The PDK used here is ASAP7 with modified .lib files: the timing, capacitance and power values were changed, while the .lef, .gds and wire RC files are unchanged. All results below are for the modified .lib, and differ from what the original PDK gives.

## src/rtl/i2c_pkg.sv

```systemverilog
// Shared I2C definitions: target state encoding and ACK/NACK bus levels.
package i2c_pkg;

  typedef enum logic [3:0] {
    ST_IDLE,
    ST_DEVADR,
    ST_DEVACK,
    ST_PTR,
    ST_PTRACK,
    ST_WDAT,
    ST_WDACK,
    ST_RDAT,
    ST_RDACK
  } i2c_tstate_t;

  localparam logic I2C_ACK  = 1'b0;
  localparam logic I2C_NACK = 1'b1;

endpackage

```

## src/rtl/i2c_cond_detect.sv

```systemverilog
// Bus input conditioning: 2-flop synchronizers, one history flop, registered
// SCL edge pulses and START/STOP detection (3 clk from pin to pulse).
module i2c_cond_detect (
  input  logic clk,
  input  logic rst_in,
  input  logic scl_in,
  input  logic sda_in,
  output logic sda,
  output logic scl_rise,
  output logic scl_fall,
  output logic start_det,
  output logic stop_det
);

  logic [1:0] scl_sync;
  logic [1:0] sda_sync;
  logic       scl_hist;
  logic       sda_hist;

  assign sda = sda_sync[1];

  // Synchronize pins (idle-high on reset so no phantom edges) and register event pulses.
  always_ff @(posedge clk) begin
    if (rst_in) begin
      scl_sync  <= '1;
      sda_sync  <= '1;
      scl_hist  <= 1'b1;
      sda_hist  <= 1'b1;
      scl_rise  <= 1'b0;
      scl_fall  <= 1'b0;
      start_det <= 1'b0;
      stop_det  <= 1'b0;
    end else begin
      scl_sync  <= {scl_sync[0], scl_in};
      sda_sync  <= {sda_sync[0], sda_in};
      scl_hist  <= scl_sync[1];
      sda_hist  <= sda_sync[1];
      scl_rise  <= scl_sync[1] & ~scl_hist;
      scl_fall  <= ~scl_sync[1] & scl_hist;
      start_det <= scl_sync[1] & scl_hist & sda_hist & ~sda_sync[1];
      stop_det  <= scl_sync[1] & scl_hist & ~sda_hist & sda_sync[1];
    end
  end

endmodule

```

## src/rtl/i2c_target_regs.sv

```systemverilog
// I2C target with a byte register file: device-address match, word pointer,
// sequential writes/reads with pointer auto-increment, local read port.
module i2c_target_regs #(
  parameter logic [6:0]  DEV_ADDR = 7'h50,
  parameter int unsigned AW       = 4
) (
  input  logic          clk,
  input  logic          rst_in,
  input  logic          scl_in,
  input  logic          sda_in,
  output logic          sda_oe,
  input  logic [AW-1:0] host_addr,
  output logic [7:0]    host_rdata,
  output logic          wr_pulse,
  output logic [AW-1:0] wr_addr,
  output logic [7:0]    wr_data,
  output logic          busy
);

  import i2c_pkg::*;

  localparam int unsigned DEPTH = 2**AW;

  i2c_tstate_t   state;
  logic [7:0]    regs [DEPTH];
  logic [AW-1:0] ptr;
  logic [7:0]    rx;
  logic [7:0]    tx;
  logic [3:0]    bit_cnt;
  logic          rw;

  logic sda_s;
  logic scl_rise;
  logic scl_fall;
  logic start_det;
  logic stop_det;

  i2c_cond_detect u_cond (
    .clk       (clk),
    .rst_in    (rst_in),
    .scl_in    (scl_in),
    .sda_in    (sda_in),
    .sda       (sda_s),
    .scl_rise  (scl_rise),
    .scl_fall  (scl_fall),
    .start_det (start_det),
    .stop_det  (stop_det)
  );

  assign host_rdata = regs[host_addr];

  // Protocol FSM: sample on SCL rise, change SDA drive on SCL fall, START/STOP override.
  always_ff @(posedge clk) begin
    if (rst_in) begin
      state    <= ST_IDLE;
      sda_oe   <= 1'b0;
      ptr      <= '0;
      rx       <= '0;
      tx       <= '0;
      bit_cnt  <= '0;
      rw       <= 1'b0;
      busy     <= 1'b0;
      wr_pulse <= 1'b0;
      wr_addr  <= '0;
      wr_data  <= '0;
    end else begin
      wr_pulse <= 1'b0;
      if (start_det) begin
        state   <= ST_DEVADR;
        bit_cnt <= '0;
        sda_oe  <= 1'b0;
      end else if (stop_det) begin
        state  <= ST_IDLE;
        sda_oe <= 1'b0;
        busy   <= 1'b0;
      end else if (scl_rise) begin
        case (state)
          ST_DEVADR, ST_PTR, ST_WDAT: begin
            if (bit_cnt != 4'd8) begin
              rx      <= {rx[6:0], sda_s};
              bit_cnt <= bit_cnt + 4'd1;
            end
          end
          ST_RDAT: begin
            if (bit_cnt != 4'd8) bit_cnt <= bit_cnt + 4'd1;
          end
          ST_RDACK: begin
            if (sda_s == I2C_ACK) begin
              tx      <= regs[ptr];
              bit_cnt <= '0;
              state   <= ST_RDAT;
            end else begin
              state <= ST_IDLE;
              busy  <= 1'b0;
            end
          end
          default: ;
        endcase
      end else if (scl_fall) begin
        case (state)
          ST_DEVADR: begin
            if (bit_cnt == 4'd8) begin
              if (rx[7:1] == DEV_ADDR) begin
                state  <= ST_DEVACK;
                rw     <= rx[0];
                busy   <= 1'b1;
                sda_oe <= 1'b1;
              end else begin
                state <= ST_IDLE;
              end
            end
          end
          ST_DEVACK: begin
            bit_cnt <= '0;
            if (rw) begin
              state  <= ST_RDAT;
              tx     <= regs[ptr];
              sda_oe <= ~regs[ptr][7];
            end else begin
              state  <= ST_PTR;
              sda_oe <= 1'b0;
            end
          end
          ST_PTR: begin
            if (bit_cnt == 4'd8) begin
              ptr    <= rx[AW-1:0];
              sda_oe <= 1'b1;
              state  <= ST_PTRACK;
            end
          end
          ST_PTRACK, ST_WDACK: begin
            sda_oe  <= 1'b0;
            bit_cnt <= '0;
            state   <= ST_WDAT;
          end
          ST_WDAT: begin
            if (bit_cnt == 4'd8) begin
              wr_pulse <= 1'b1;
              wr_addr  <= ptr;
              wr_data  <= rx;
              ptr      <= ptr + AW'(1);
              sda_oe   <= 1'b1;
              state    <= ST_WDACK;
            end
          end
          ST_RDAT: begin
            // bit_cnt==0 only after a master ACK reload: present MSB without shifting.
            if (bit_cnt == 4'd0) begin
              sda_oe <= ~tx[7];
            end else if (bit_cnt == 4'd8) begin
              sda_oe <= 1'b0;
              ptr    <= ptr + AW'(1);
              state  <= ST_RDACK;
            end else begin
              tx     <= {tx[6:0], 1'b0};
              sda_oe <= ~tx[6];
            end
          end
          default: ;
        endcase
      end
    end
  end

  // Register file: the commit strobe is registered, so the array updates the clk after wr_pulse.
  always_ff @(posedge clk) begin
    if (rst_in) begin
      for (int unsigned i = 0; i < DEPTH; i++) regs[i] <= '0;
    end else if (wr_pulse) begin
      regs[wr_addr] <= wr_data;
    end
  end

endmodule

```

## config.mk

```make
export PLATFORM = asap7
export DESIGN_NAME = i2c_target_regs
export DESIGN_NICKNAME = d
export VERILOG_FILES = /design/src/rtl/i2c_pkg.sv /design/src/rtl/i2c_cond_detect.sv /design/src/rtl/i2c_target_regs.sv
export SDC_FILE = /design/constraint.sdc
export NUM_CORES = 1
export LEC_CHECK = 0
export BUFFER_PORTS_ARGS = -buffer_cell BUFx2_ASAP7_75t_R
export CAP_MARGIN = 10
export CORE_MARGIN = 1
export CORE_UTILIZATION = 45
export CORNER = TC
export CTS_BUF_LIST = BUFx8_ASAP7_75t_R
export CTS_CLUSTER_DIAMETER = 15
export DETAILED_ROUTE_END_ITERATION = 8
export HOLD_SLACK_MARGIN = 15.0
export SYNTH_ARGS = -nofsm -noshare
export SYNTH_HDL_FRONTEND = slang
export SYNTH_SLANG_ARGS = --single-unit
export TC_NLDM_LIB_FILES = /design/modified/asap7sc7p5t_AO_RVT_TT_nldm_211120.lib /design/modified/asap7sc7p5t_INVBUF_RVT_TT_nldm_220122.lib /design/modified/asap7sc7p5t_OA_RVT_TT_nldm_211120.lib /design/modified/asap7sc7p5t_SIMPLE_RVT_TT_nldm_211120.lib /design/modified/asap7sc7p5t_SEQ_RVT_TT_nldm_220123.lib
```

## constraint.sdc

```tcl
# times in ps, capacitances in fF
create_clock -name clk -period 1100 [get_ports clk]
set_clock_uncertainty 20 [all_clocks]
set_input_delay 110 -clock clk [delete_from_list [all_inputs] [get_ports clk]]
set_output_delay 110 -clock clk [all_outputs]
set_load 10 [all_outputs]
```

## asap7_excerpts/config.mk

```make
# From asap7/config.mk (excerpt)
# A value set with ?= is a default, which the design's own settings replace.
export DONT_USE_CELLS          = *x1p*_ASAP7* *xp*_ASAP7*
export DONT_USE_CELLS          += SDF* ICG*
export PLACE_DENSITY ?= 0.60
export MIN_ROUTING_LAYER       ?= M2
export MIN_CLK_ROUTING_LAYER   ?= M4
export MAX_ROUTING_LAYER       ?= M7
```

## asap7_excerpts/tech.lef

```lef
# From asap7/lef/asap7_tech_1x_201209.lef (excerpt)
LAYER M1
  TYPE ROUTING ;
  DIRECTION VERTICAL ;
  PITCH 0.036 ;
  WIDTH 0.018 ;
END M1
LAYER M2
  TYPE ROUTING ;
  DIRECTION HORIZONTAL ;
  WIDTH 0.018 ;
  PITCH 0.045 0.036 ;
END M2
LAYER M3
  TYPE ROUTING ;
  DIRECTION VERTICAL ;
  PITCH 0.036 ;
  WIDTH 0.018 ;
END M3
LAYER M4
  TYPE ROUTING ;
  DIRECTION HORIZONTAL ;
  PITCH 0.048 ;
  WIDTH 0.024 ;
END M4
LAYER M5
  TYPE ROUTING ;
  DIRECTION VERTICAL ;
  PITCH 0.048 ;
  WIDTH 0.024 ;
END M5
LAYER M6
  TYPE ROUTING ;
  DIRECTION HORIZONTAL ;
  PITCH 0.064 ;
  WIDTH 0.032 ;
END M6
LAYER M7
  TYPE ROUTING ;
  DIRECTION VERTICAL ;
  PITCH 0.064 ;
  WIDTH 0.032 ;
  TYPE ROUTING ;
  DIRECTION VERTICAL ;
END M7
# From asap7/lef/asap7sc7p5t_28_R_1x_220121a.lef (excerpt)
SITE asap7sc7p5t
  CLASS CORE ;
  SIZE 0.054 BY 0.270 ;
END asap7sc7p5t
```

## asap7_excerpts/setRC.tcl

```tcl
# From asap7/setRC.tcl (excerpt)
# Resistance in kohm and capacitance in fF, per um of wire. Final timing uses extracted values instead.
set_layer_rc -layer M2 -resistance 4.62311E-02 -capacitance 1.84542E-01
set_layer_rc -layer M3 -resistance 3.63251E-02 -capacitance 1.53955E-01
set_layer_rc -layer M4 -resistance 2.03083E-02 -capacitance 1.89434E-01
set_layer_rc -layer M5 -resistance 1.93005E-02 -capacitance 1.71593E-01
set_layer_rc -layer M6 -resistance 1.18619E-02 -capacitance 1.76146E-01
set_layer_rc -layer M7 -resistance 1.25311E-02 -capacitance 1.47030E-01
set_wire_rc -signal -resistance 3.23151E-02 -capacitance 1.73323E-01
set_wire_rc -clock -resistance 5.13971E-02 -capacitance 1.44549E-01
```

## asap7_excerpts/modified/cells.lib

```liberty
/* modified .lib: these are not the original PDK's values */
/* Excerpt of the modified library that the flow read. Cells: for some kinds of gate, the type with
   the most total area after synthesis of run 1. Some cells of the worst setup path after synthesis
   of run 1 are included. Some of that path's arcs have their delay table, with only the index
   points near the path's slews and loads. Where several tables fit an arc's edges, the slowest sets
   its delay; tables that set no delay on this path are left out. The other tables are samples, cut
   to their first index points. Units and nominal conditions, the same in each file, are given once.
   Other cells, attributes and tables are omitted. */
/* /design/modified/asap7sc7p5t_AO_RVT_TT_nldm_211120.lib (modified) */
library (asap7sc7p5t_AO_RVT_TT_nldm_211120) {
  delay_model : table_lookup;
  capacitive_load_unit (1,ff);
  leakage_power_unit : "1pW";
  time_unit : "1ps";
  voltage_unit : "1V";
  nom_voltage : 0.7;
  lu_table_template (delay_template_7x7_x1) {
    variable_1 : input_net_transition;
    variable_2 : total_output_net_capacitance;
  }
  cell (AO21x1_ASAP7_75t_R) {
    area : 0.08748;
    leakage_power () {
      value : 114.053;
    }
    pin (Y) {
      direction : output;
      function : "(A1 * A2) + (B)";
      timing () {
        related_pin : "B";
        timing_sense : positive_unate;
        timing_type : combinational;
        when : "(!A1 * A2)";
        cell_fall (delay_template_7x7_x1) {
          index_1 ("10, 20");
          index_2 ("5.76, 11.52");
          values ( \
            "28.4363, 41.7794", \
            "30.25, 43.597" \
          );
        }
      }
    }
    pin (A1) {
      direction : input;
      capacitance : 0.489302;
      rise_capacitance : 0.489302;
      fall_capacitance : 0.481782;
    }
    pin (A2) {
      direction : input;
      capacitance : 0.501618;
      rise_capacitance : 0.501618;
      fall_capacitance : 0.501257;
    }
    pin (B) {
      direction : input;
      capacitance : 0.502249;
      rise_capacitance : 0.496769;
      fall_capacitance : 0.502249;
    }
  }
}
/* /design/modified/asap7sc7p5t_INVBUF_RVT_TT_nldm_220122.lib (modified) */
library (asap7sc7p5t_INVBUF_RVT_TT_nldm_211120) {
  lu_table_template (delay_template_7x7_x1) {
    variable_1 : input_net_transition;
    variable_2 : total_output_net_capacitance;
  }
  cell (BUFx2_ASAP7_75t_R) {
    area : 0.0729;
    leakage_power () {
      value : 130.969;
    }
    pin (Y) {
      direction : output;
      function : "A";
      timing () {
        related_pin : "A";
        timing_sense : positive_unate;
        timing_type : combinational;
        cell_rise (delay_template_7x7_x1) {
          index_1 ("5, 10, 20, 40");
          index_2 ("1.44, 2.88, 5.76, 11.52, 23.04");
          values ( \
            "20.3955, 24.3887, 31.5844, 45.3603, 72.5578", \
            "22.5365, 26.4457, 33.7733, 47.4672, 74.6347", \
            "26.4272, 30.3628, 37.5268, 51.2175, 78.4411", \
            "32.8786, 36.9376, 44.1763, 57.9255, 85.0793" \
          );
        }
      }
    }
    pin (A) {
      direction : input;
      capacitance : 0.491537;
      rise_capacitance : 0.491537;
      fall_capacitance : 0.491492;
    }
  }
  cell (INVx1_ASAP7_75t_R) {
    area : 0.04374;
    leakage_power () {
      value : 39.9039;
    }
    pin (Y) {
      direction : output;
      function : "!A";
      timing () {
        related_pin : "A";
        timing_sense : negative_unate;
        timing_type : combinational;
        cell_rise (delay_template_7x7_x1) {
          index_1 ("5, 10");
          index_2 ("0.72, 1.44");
          values ( \
            "6.49272, 9.25077", \
            "8.1774, 10.9189" \
          );
        }
      }
    }
    pin (A) {
      direction : input;
      capacitance : 0.495942;
      rise_capacitance : 0.495942;
      fall_capacitance : 0.495718;
    }
  }
}
/* /design/modified/asap7sc7p5t_OA_RVT_TT_nldm_211120.lib (modified) */
library (asap7sc7p5t_OA_RVT_TT_nldm_211120) {
  lu_table_template (delay_template_7x7_x1) {
    variable_1 : input_net_transition;
    variable_2 : total_output_net_capacitance;
  }
  power_lut_template (power_template_7x7_x1) {
    variable_1 : input_transition_time;
    variable_2 : total_output_net_capacitance;
  }
  cell (OA211x2_ASAP7_75t_R) {
    area : 0.11664;
    pin (Y) {
      direction : output;
      function : "(A1 * B * C) + (A2 * B * C)";
      timing () {
        related_pin : "B";
        timing_sense : positive_unate;
        timing_type : combinational;
        when : "(A1 * A2 * C)";
        cell_fall (delay_template_7x7_x1) {
          index_1 ("5, 10, 20");
          index_2 ("1.44, 2.88");
          values ( \
            "42.108, 46.9189", \
            "44.2025, 49.0537", \
            "48.163, 52.9908" \
          );
        }
      }
    }
    pin (A1) {
      direction : input;
      capacitance : 0.449045;
      rise_capacitance : 0.444473;
      fall_capacitance : 0.449045;
    }
    pin (A2) {
      direction : input;
      capacitance : 0.475555;
      rise_capacitance : 0.475319;
      fall_capacitance : 0.475555;
    }
    pin (B) {
      direction : input;
      capacitance : 0.362307;
      rise_capacitance : 0.362307;
      fall_capacitance : 0.356545;
    }
    pin (C) {
      direction : input;
      capacitance : 0.372098;
      rise_capacitance : 0.372098;
      fall_capacitance : 0.364188;
    }
  }
  cell (OAI21x1_ASAP7_75t_R) {
    area : 0.11664;
    leakage_power () {
      value : 77.0468;
    }
    pin (Y) {
      direction : output;
      function : "(!A1 * !A2) + (!B)";
      internal_power () {
        related_pin : "B";
        when : "(!A1 * A2)";
        rise_power (power_template_7x7_x1) {
          index_1 ("5, 10");
          index_2 ("0.72, 1.44, 2.88");
          values ( \
            "0.41822, 0.422712, 0.429929", \
            "0.406038, 0.414173, 0.41713" \
          );
        }
      }
    }
    pin (A1) {
      direction : input;
      capacitance : 1.02341;
      rise_capacitance : 1.02341;
      fall_capacitance : 1.00929;
    }
    pin (A2) {
      direction : input;
      capacitance : 0.876297;
      rise_capacitance : 0.876297;
      fall_capacitance : 0.876228;
    }
    pin (B) {
      direction : input;
      capacitance : 1.15063;
      rise_capacitance : 1.14867;
      fall_capacitance : 1.15063;
    }
  }
}
/* /design/modified/asap7sc7p5t_SIMPLE_RVT_TT_nldm_211120.lib (modified) */
library (asap7sc7p5t_SIMPLE_RVT_TT_nldm_211120) {
  lu_table_template (delay_template_7x7_x1) {
    variable_1 : input_net_transition;
    variable_2 : total_output_net_capacitance;
  }
  power_lut_template (power_template_7x7_x1) {
    variable_1 : input_transition_time;
    variable_2 : total_output_net_capacitance;
  }
  cell (AND2x2_ASAP7_75t_R) {
    area : 0.08748;
    leakage_power () {
      value : 112.34;
    }
    pin (Y) {
      direction : output;
      function : "(A * B)";
      timing () {
        related_pin : "A";
        timing_sense : positive_unate;
        timing_type : combinational;
        cell_rise (delay_template_7x7_x1) {
          index_1 ("5, 10");
          index_2 ("1.44, 2.88, 5.76");
          values ( \
            "26.4892, 31.3737, 39.8602", \
            "28.1403, 33.0102, 41.5294" \
          );
        }
      }
    }
    pin (A) {
      direction : input;
      capacitance : 0.347995;
      rise_capacitance : 0.347995;
      fall_capacitance : 0.338474;
    }
    pin (B) {
      direction : input;
      capacitance : 0.378952;
      rise_capacitance : 0.378738;
      fall_capacitance : 0.378952;
    }
  }
  cell (NAND2x1_ASAP7_75t_R) {
    area : 0.08748;
    leakage_power () {
      value : 49.2672;
    }
    pin (Y) {
      direction : output;
      function : "(!A) + (!B)";
      timing () {
        related_pin : "B";
        timing_sense : negative_unate;
        timing_type : combinational;
        cell_fall (delay_template_7x7_x1) {
          index_1 ("20, 40, 80, 160");
          index_2 ("0.72, 1.44, 2.88");
          values ( \
            "11.0331, 14.1575, 19.1654", \
            "13.936, 18.2511, 25.0205", \
            "17.2596, 23.0989, 32.422", \
            "20.8118, 28.7502, 41.5424" \
          );
        }
      }
    }
    pin (A) {
      direction : input;
      capacitance : 0.841656;
      rise_capacitance : 0.841656;
      fall_capacitance : 0.810875;
    }
    pin (B) {
      direction : input;
      capacitance : 0.841781;
      rise_capacitance : 0.840517;
      fall_capacitance : 0.841781;
    }
  }
  cell (NOR2x1_ASAP7_75t_R) {
    area : 0.08748;
    leakage_power () {
      value : 43.4933;
    }
    pin (Y) {
      direction : output;
      function : "(!A * !B)";
      timing () {
        related_pin : "A";
        timing_sense : negative_unate;
        timing_type : combinational;
        cell_rise (delay_template_7x7_x1) {
          index_1 ("5, 10, 20");
          index_2 ("0.72, 1.44, 2.88");
          values ( \
            "11.1104, 14.469, 21.0856", \
            "12.9104, 16.2955, 22.9465", \
            "15.7682, 19.535, 26.2217" \
          );
        }
      }
    }
    pin (A) {
      direction : input;
      capacitance : 0.941278;
      rise_capacitance : 0.905918;
      fall_capacitance : 0.941278;
    }
    pin (B) {
      direction : input;
      capacitance : 0.956149;
      rise_capacitance : 0.956149;
      fall_capacitance : 0.953827;
    }
  }
  cell (OR3x1_ASAP7_75t_R) {
    area : 0.08748;
    leakage_power () {
      value : 81.9928;
    }
    pin (Y) {
      direction : output;
      function : "(A) + (B) + (C)";
      timing () {
        related_pin : "C";
        timing_sense : positive_unate;
        timing_type : combinational;
        cell_fall (delay_template_7x7_x1) {
          index_1 ("5, 10, 20");
          index_2 ("0.72, 1.44");
          values ( \
            "25.4441, 28.6975", \
            "26.4573, 29.7304", \
            "28.3579, 31.6264" \
          );
        }
      }
      internal_power () {
        related_pin : "C";
        rise_power (power_template_7x7_x1) {
          index_1 ("5, 10");
          index_2 ("0.72, 1.44, 2.88");
          values ( \
            "0.178707, 0.186184, 0.192635", \
            "0.172118, 0.179456, 0.187078" \
          );
        }
      }
    }
    pin (A) {
      direction : input;
      capacitance : 0.538273;
      rise_capacitance : 0.538273;
      fall_capacitance : 0.536365;
    }
    pin (B) {
      direction : input;
      capacitance : 0.503286;
      rise_capacitance : 0.492986;
      fall_capacitance : 0.503286;
    }
    pin (C) {
      direction : input;
      capacitance : 0.503547;
      rise_capacitance : 0.492285;
      fall_capacitance : 0.503547;
    }
  }
}
/* /design/modified/asap7sc7p5t_SEQ_RVT_TT_nldm_220123.lib (modified) */
library (asap7sc7p5t_SEQ_RVT_TT_nldm_220123) {
  lu_table_template (delay_template_7x7) {
    variable_1 : input_net_transition;
    variable_2 : total_output_net_capacitance;
  }
  power_lut_template (passive_power_template_7x1) {
    variable_1 : input_transition_time;
  }
  cell (DFFHQNx1_ASAP7_75t_R) {
    area : 0.2916;
    leakage_power () {
      value : 167.708;
    }
    pin (QN) {
      direction : output;
      function : "IQN";
      timing () {
        related_pin : "CLK";
        timing_sense : non_unate;
        timing_type : rising_edge;
        cell_rise (delay_template_7x7) {
          index_1 ("5, 10, 20");
          index_2 ("0.72, 1.44, 2.88");
          values ( \
            "55.325, 61.075, 70.44", \
            "57.3613, 63.1178, 72.4848", \
            "61.2061, 66.9643, 76.3302" \
          );
        }
      }
    }
    pin (CLK) {
      direction : input;
      capacitance : 0.351305;
      rise_capacitance : 0.351106;
      fall_capacitance : 0.351305;
      internal_power () {
        when : "(!D * !QN)";
        fall_power (passive_power_template_7x1) {
          index_1 ("5, 10");
          values ( \
            "0.791895, 0.787159" \
          );
        }
      }
    }
    pin (D) {
      direction : input;
      capacitance : 0.413528;
      rise_capacitance : 0.413528;
      fall_capacitance : 0.411222;
    }
    ff (IQN,IQNN) {
      clocked_on : "CLK";
      next_state : "!D";
    }
  }
}
```

Results with the modified .lib:
The excerpt's cells in the synthesized netlist of run 1
{ "synth_cell_usage": {"columns": ["lib_cell", "count", "area_um2"], "rows": [
  ["DFFHQNx1", 186, 54.238],
  ["OAI21x1", 139, 16.213],
  ["OR3x1", 174, 15.222],
  ["OA211x2", 119, 13.880],
  ["NAND2x1", 144, 12.597],
  ["BUFx2", 105, 7.654],
  ["AO21x1", 77, 6.736],
  ["INVx1", 133, 5.817],
  ["AND2x2", 56, 4.899],
  ["NOR2x1", 24, 2.100],
  ["types not in the excerpt (27)", 172, 18.662],
  ["total", 1329, 158.018]
]} }

Cell delays on the worst setup path before layout of run 1
Ideal clock, no wire load.
{ "synth_path_start": {"path_kind": "in2out", "input_arrival_ps": 110.0} }
{ "synth_arcs": {"columns": ["lib_cell", "pins", "edge_in_out", "input_slew_ps", "load_fF", "cell_delay_ps", "out_arrival_ps"], "rows": [
  ["BUFx2", "A to Y", "rise to rise", 0.0, 5.27, 28.2, 138.2],
  ["BUFx2", "A to Y", "rise to rise", 31.9, 8.41, 47.8, 186.0],
  ["NAND2x1", "B to Y", "rise to fall", 48.3, 0.36, 12.3, 198.3],
  ["OA211x2", "B to Y", "fall to fall", 14.6, 0.50, 42.9, 241.1],
  ["OR3x1", "C to Y", "fall to fall", 14.9, 0.36, 25.7, 266.9],
  ["OA211x2", "B to Y", "fall to fall", 8.7, 0.50, 40.5, 307.4],
  ["AO21x1", "B to Y", "fall to fall", 14.8, 10.00, 39.1, 346.5]
]} }
{ "synth_capture": {"arrival_time_ps": 346.5, "required_ps": 970.0, "slack_ps": 623.5} }

Results with the modified .lib:
==> summary.json, run 1 <==
{
  "routability_congestion_estimate": 0.5927,
  "m3WireLength_microns": 1912,
  "insertion_delay_ps": 80,
  "synth_area_leaders": "DFFHQNx1 (34%), OAI21x1 (10%), OR3x1 (9.6%)",
  "final_layout_size_suffix_gt1_share_pct": 23.60,
  "setup.worst_path.start_class": "input port",
  "timing.final.crit_period_ps": 666.7,
  "detailedRoute.firstIterationViolations": 333,
  "final-max-slew-violation-count": 0,
  "critPathCaptureType": "output port",
  "tightest_slew_ps": 272.7,
  "worst_path_largest_cell_delay_ps": 99,
  "dr.pass1.iters": 4,
  "post-route-drc-count": 0,
  "max_freq_ghz": 1.500,
  "vias_per_cell": 8.244,
  "antenna_cells": 0,
  "antenna_violating_nets_post_route": 0,
  "wirelength_m2_microns": 1591,
  "ios": 31,
  "number_of_cells_traversed_by_the_worst_hold_path": 2,
  "flip_flop_and_latch_count_after_synthesis": 186,
  "cts_max_level": 4,
  "dominantRegCellSynth": "DFFHQNx1",
  "synth_top_area_cell": "DFFHQNx1",
  "slew-limit-headroom_pct": 14.79,
  "cp_slowest_cell": "INVx1",
  "drv.max_cap_violation_count": 0,
  "finalWirelength_microns": 3836,
  "endpoint_of_the_worst_hold_timing_path": "u_cond.scl_sync[0]",
  "powerDensity_nw_per_um2": 3014,
  "avgRoutedWirePerCell_microns": 2.730,
  "post_cts_resize_count": 0,
  "yosysWarnings": 1,
  "synth_largest_type_area_fraction_pct": 34.32,
  "p_total_mw": 0.4819,
  "postSynthCellCount": 1329,
  "cp_max_fo": 59,
  "worst-r2r-setup-slack_ps": 599,
  "placed_area_sq_um": 154.6,
  "status": "finished clean",
  "setup-tns-final_ps": 0,
  "hold_viol": 0,
  "synth_cell_type_count": 37,
  "syn_area_sq_um": 158.0,
  "core_region_area_sq_um": 348.1,
  "nNetsFinal": 1262,
  "grt_first_pass_wirelength_microns": 5687,
  "clk_root_buffer_cell": "BUFx8",
  "clock_tree.buffer_depth": 2,
  "report.final.setup_viol": 0,
  "hold_path.class": "input port to flip-flop",
  "power.leakage_nw": 113.2,
  "largest_net_degree_at_the_start_of_global_routing": 79,
  "worst_path_setup_slack_after_routing_ps": 433.3,
  "numPortBuffers": 30,
  "fp-row-count": 69,
  "finalInstanceArea_sq_um": 159.9,
  "cts_buffers": 17,
  "syn-mean-instance-area_sq_um": 0.1189,
  "dpl.hpwl_microns": 2645,
  "hp-start": "scl_in",
  "wl_m4_microns": 288,
  "vdd_ir_drop_max_v": 0.001248,
  "preCtsSetupSlack_ps": 439.3,
  "async_reset_ff_share_pct": 0,
  "die-width_microns": 20.74,
  "die-height_microns": 20.74,
  "worstPathRequired_ps": 970,
  "fraction_of_the_yosys_area_taken_by_sequential_cells_pct": 34.32,
  "grt_remaining_overflow": 0,
  "grt_util_all_layers_pct": 10.64,
  "tritoncts_num_sinks": 186,
  "worst_setup_hold_path_clk_slew_ps": 23,
  "finalCritPeriodShare_pct": 60.61,
  "cp_cell_sequence": "BUFx2, BUFx3, INVx1, OA211x2, OR3x1, OA211x2, AO21x1, BUFx2",
  "relative_area_change_from_synthesis_to_final_layout_pct": 1.172,
  "cts-hold-fix-buffers": 0,
  "worstSetupPathType": "input port to output port",
  "via_count_of_the_first_global_routing_pass": 9875,
  "cts.repair_timing.setup_buffer_count": 0,
  "rr_endpoint": "tx[5]",
  "floorplan.die_area_sq_um": 430.1,
  "cts_tree": "done",
  "timing.reg2reg.worst_path_depth": 7,
  "arrival_ps": 537,
  "start_util_pct": 45.40,
  "via_count": 11580,
  "postSynthNetCount": 1337,
  "grt_setup_unrepaired": "no"
}
where the power goes:
part / internal [mW] / switching, mW
clock network: 0.113 / 0.0674
registers: 0.275 / 0.000401
logic: 0.0125 / 0.0134
layout by cell type, fill, tap and decap left out, types with 5 or more instances in the layout:
cell      instances
OA21x2           19
OR4x1            11
AND4x1           11
BUFx2            28
BUFx8            17
AOI22x1          11
OR2x2            17
AND3x1           25
NAND2x1         144
OR4x2             5
NOR2x1           24
AO32x1            6
INVx1           134
AO21x1           77
BUFx3            15
OA211x2         119
OAI21x1         139
AND2x2           56
OR5x1             7
DFFHQNx1        185
OR3x1           174
synthesized netlist by cell type (19+ instances only):
library cell and n:
DFFHQNx1 186, NOR2x1 24, BUFx3 25, INVx1 133, BUFx2 105, AO21x1 77
NAND2x1 144, OAI21x1 139, OA21x2 19, AND3x1 25, AND2x2 56, OR3x1 174
OA211x2 119
worst max-delay path by stage:
stage            startpoint            end
3_5_place_dp   host_addr[0]  host_rdata[2]
2_1_floorplan  host_addr[1]  host_rdata[5]
6_report       host_addr[0]  host_rdata[2]
5_1_grt        host_addr[0]  host_rdata[2]
3_3_place_gp   host_addr[0]  host_rdata[2]
4_1_cts        host_addr[0]  host_rdata[2]
critical path, delay by kind of cell:
kind | cells | cell delay (ps)
and+or+nand+nor | 1 | 27
AOI/OAI and AO/OA | 3 | 152
buffers and inverters | 4 | 229
logic make-up (layout without fill, tap and decap cells):
| logic type | count (synthesis) | in the layout | share of synthesized area, % |
|---|---|---|---|
| simple gates | 484 | 484 | 27.54 |
| compound gates | 387 | 387 | 27.51 |
| buf+inv | 272 | 210 | 10.63 |
| flops | 186 | 186 | 34.32 |
flip-flops by register name, indices dropped and copies added, names as in the netlist, 2 cells and up, named ones only:
register and count:
rx 8, state 4, bit_cnt 4, wr_data 8, ptr 4, tx 8, wr_addr 4, u_cond.scl_sync 2
u_cond.sda_sync 2, regs 128
layout make-up:
class                      count  area (sq um)
clock buffer                  17         2.974
multi-input combinational    871         86.98
timing repair buffer          43         3.353
tap                          138         4.024
fill                        1874         188.2
inverter                     135         5.963
clock inverter                15         2.318
sequential                   186         54.25
through the flow:
step                      hold WS [ps]  std cells  util, %
after floorplan                  32.05       1329        -
after global routing             21.32       1405    45.93
final                            28.02       1405    45.93
after global placement           32.79       1373    44.41
after CTS                        21.93       1405    45.93
after detailed placement         32.79       1373    44.41
routing by layer:
metal  global-route usage (%)  share of wire, %  vias up
M5                      1.834               1.1        0
M6                          0                 0        0
M7                          0                 0        -
M1                          -                 -     4411
M3                      21.56                50      606
M2                      26.11                41     6527
M4                      2.066               7.5       39
(Power assumes the default switching activity.)
==> run 2, diff against run 1 <==
Settings changed: ABC_AREA set to 1, PLACE_DENSITY set to 0.65.
Clock period 1100 ps to 570 ps, I/O delays scaled along.
Results with the modified .lib:
==> run 2 against run 1 <==
Net effect:
- clock power grew 97%
- setup slack worse by 280 ps
- sequential power increased by 93%
- final area up 11%
- flip-flop and latch count unchanged
- hold slack worse by 0.45 ps
- non-clock buffer count rose by 9
- utilization up 1.7 points
- critical endpoint is now wr_data[0]
==> summary.json, run 2 <==
{
  "vdd_ir_drop_max_v": 0.001910,
  "finalWirelength_microns": 3857,
  "grt_setup_unrepaired": "no",
  "most_common_library_cell_in_the_layout_ignoring_fill_and_taps": "INVx1",
  "critPathCaptureType": "flip-flop",
  "insertion_delay_ps": 79,
  "tightest_slew_ps": 214.1,
  "cts.repair_timing.setup_buffer_count": 0,
  "post_cts_resize_count": 0,
  "cts_max_level": 4,
  "avgRoutedWirePerCell_microns": 2.400,
  "p_int_mw": 0.7841,
  "share_seq_of_total_power_pct": 55.9,
  "flip_flop_and_latch_count_after_synthesis": 186,
  "floorplan.die_area_sq_um": 461.7,
  "dr.pass1.iters": 4,
  "worst_setup_hold_path_clk_slew_ps": 22,
  "synth_top_area_cell": "DFFHQNx1",
  "worstSetupPathType": "flip-flop to flip-flop",
  "cp_slowest_cell": "DFFHQNx1",
  "via_count": 11970,
  "via_count_of_the_first_global_routing_pass": 10510,
  "post-route-drc-count": 0,
  "synth_top_cells_by_count": "INVx1 (301), AOI21x1 (205), DFFHQNx1 (186)",
  "cp_cell_sequence": "NOR2x2, NAND2x1, OR4x1, OAI21x1, AOI21x1",
  "slew-limit-headroom_pct": 33.09,
  "die-height_microns": 21.49,
  "arrival_ps": 463,
  "fp-row-count": 71,
  "die-width_microns": 21.49,
  "worst_hold_slack_ps": 27.57,
  "async_reset_ff_share_pct": 0,
  "antenna_violating_nets_post_route": 0,
  "vias_per_cell": 7.451,
  "detailedRoute.firstIterationViolations": 186,
  "tritoncts_num_sinks": 186,
  "numPortBuffers": 30,
  "cp_max_fo": 25,
  "setup.worst_path.start_class": "flip-flop",
  "p_switching_mw": 0.1661,
  "fraction_of_the_yosys_area_taken_by_sequential_cells_pct": 31.74,
  "largest_net_degree_at_the_start_of_global_routing": 96,
  "clk_root_buffer_cell": "BUFx8",
  "nNetsFinal": 1460,
  "hold_path.class": "input port to flip-flop",
  "dpl.hpwl_microns": 2707,
  "synth_most_common_cell": "INVx1",
  "final-max-slew-violation-count": 0,
  "combinationalPowerShare_pct": 6.7,
  "clock_tree.buffer_depth": 2,
  "synth_largest_type_area_fraction_pct": 31.74,
  "hold_viol": 0,
  "wl_m4_microns": 396,
  "dominantRegCellSynth": "DFFHQNx1",
  "netSwitchingFraction_pct": 17.48,
  "syn-mean-instance-area_sq_um": 0.1171,
  "drv.max_cap_violation_count": 0,
  "cts_tree": "done",
  "start_util_pct": 45.86,
  "finalCritPeriodShare_pct": 73.80,
  "largest_register_ffs": 128,
  "core_region_area_sq_um": 372.7,
  "worstPathRequired_ps": 612,
  "part_of_the_power_in_the_clock_network_pct": 37.3,
  "postSynthCellCount": 1459,
  "worst_path_largest_cell_delay_ps": 119,
  "grt_remaining_overflow": 0,
  "syn_area_sq_um": 170.9,
  "cts_buffers": 17,
  "final_layout_size_suffix_gt1_share_pct": 16.45,
  "grt_first_pass_wirelength_microns": 5862,
  "wirelength_m2_microns": 1606,
  "ios": 31,
  "antenna_cells": 0,
  "status": "finished clean",
  "yosysWarnings": 1,
  "powerDensity_nw_per_um2": 5354,
  "power.leakage_nw": 130.4,
  "synth_cell_type_count": 36,
  "m3WireLength_microns": 1809,
  "timing.final.crit_period_ps": 420.6,
  "postSynthNetCount": 1467,
  "relative_area_change_from_synthesis_to_final_layout_pct": 3.856,
  "setup-tns-final_ps": 0,
  "largest-register": "regs",
  "grt_util_all_layers_pct": 10.35,
  "most_frequent_cells_in_the_layout": "INVx1 (300), AOI21x1 (205), DFFHQNx1 (184)",
  "max_freq_ghz": 2.377,
  "synth_area_leaders": "DFFHQNx1 (32%), AOI21x1 (14%), AOI22x1 (12%)",
  "routability_congestion_estimate": 0.5860,
  "report.final.setup_viol": 0
}
## run 2: changes by cell type after synthesis, moves of 37 or more
cell | previous run | this run
AOI21x1 | 4 | 205
INVx1 | 133 | 301
OR3x1 | 174 | 9
AOI22x1 | 11 | 143
OAI21x1 | 139 | 17
OA211x2 | 119 | 0
INVx2 | 1 | 69
AND2x2 | 56 | 8
BUFx2 | 105 | 58
NOR2x2 | 0 | 37
## run 2: worst paths after layout
| check | startpoint | end | slack [ps] | cells past startpoint |
|---|---|---|---|---|
| max reg2reg | state[0] | wr_data[0] | 149 | 5 |
| max | state[0] | wr_data[0] | 149 | 5 |
| min | rst_in | state[0] | 28 | 3 |
| min reg2reg | u_cond.scl_sync[0] | u_cond.scl_sync[1] | 32 | 1 |
## run 2: through the flow
stage                     total power [mW]  worst slack, ps  cells  utilization, %  instance area (sq um)
final                               0.9504            149.4   1607           47.63                  177.5
after floorplan                     0.6089            225.5   1459               -                  170.9
after detailed placement            0.6165            151.8   1569           46.26                  172.4
after global placement              0.6163            161.0   1569           46.26                  172.4
after global routing                0.9645            132.5   1607           47.63                  177.5
after CTS                           0.9520            150.5   1607           47.63                  177.5
## run 2: layout make-up
type | instances | area, sq um
Inverter | 375 | 17.61
Fill cell | 1971 | 195.2
Tap cell | 142 | 4.141
Clock inverter | 14 | 1.502
Sequential cell | 186 | 54.28
Clock buffer | 18 | 3.149
Multi-Input combinational cell | 820 | 92.54
Timing Repair Buffer | 52 | 4.272
## run 2: power groups by stage
stage | Clock [mW] | Combinational [mW] | Sequential (mW)
2_1_floorplan | 0 | 0.0552 | 0.554
3_5_place_dp | 0 | 0.0625 | 0.554
5_1_grt | 0.367 | 0.0661 | 0.531
3_3_place_gp | 0 | 0.0623 | 0.554
6_report | 0.355 | 0.0640 | 0.532
4_1_cts | 0.356 | 0.0638 | 0.532
## run 2: kinds of logic after synthesis
family,Yosys count,synth area share (%)
buf+inv,453,14.12
xor+xnor,1,0.09384
compound gates,516,36.46
simple gates,303,17.59
flops,186,31.74
## run 2: what timing repair did
action | CTS | global route
endpoints found under the hold margin | 2 | 0
endpoints found under the setup margin | 0 | 0
hold buffers | 6 | 0
## run 2: per-layer routing
metal  vias to the layer above  part of all wire [%]  GRT usage [%]
M1                        4660                     -              -
M2                        6587                    42          26.32
M3                         674                    47          19.79
M4                          52                    10          2.721
M5                           0                   1.1          1.706
M6                           0                     0              0
M7                           -                     0              0
## run 2: critical path: cells and delay by family (launching register included)
family,cells,cell delay (ps)
simple gates,3,209
flops,1,119
compound gates,2,46
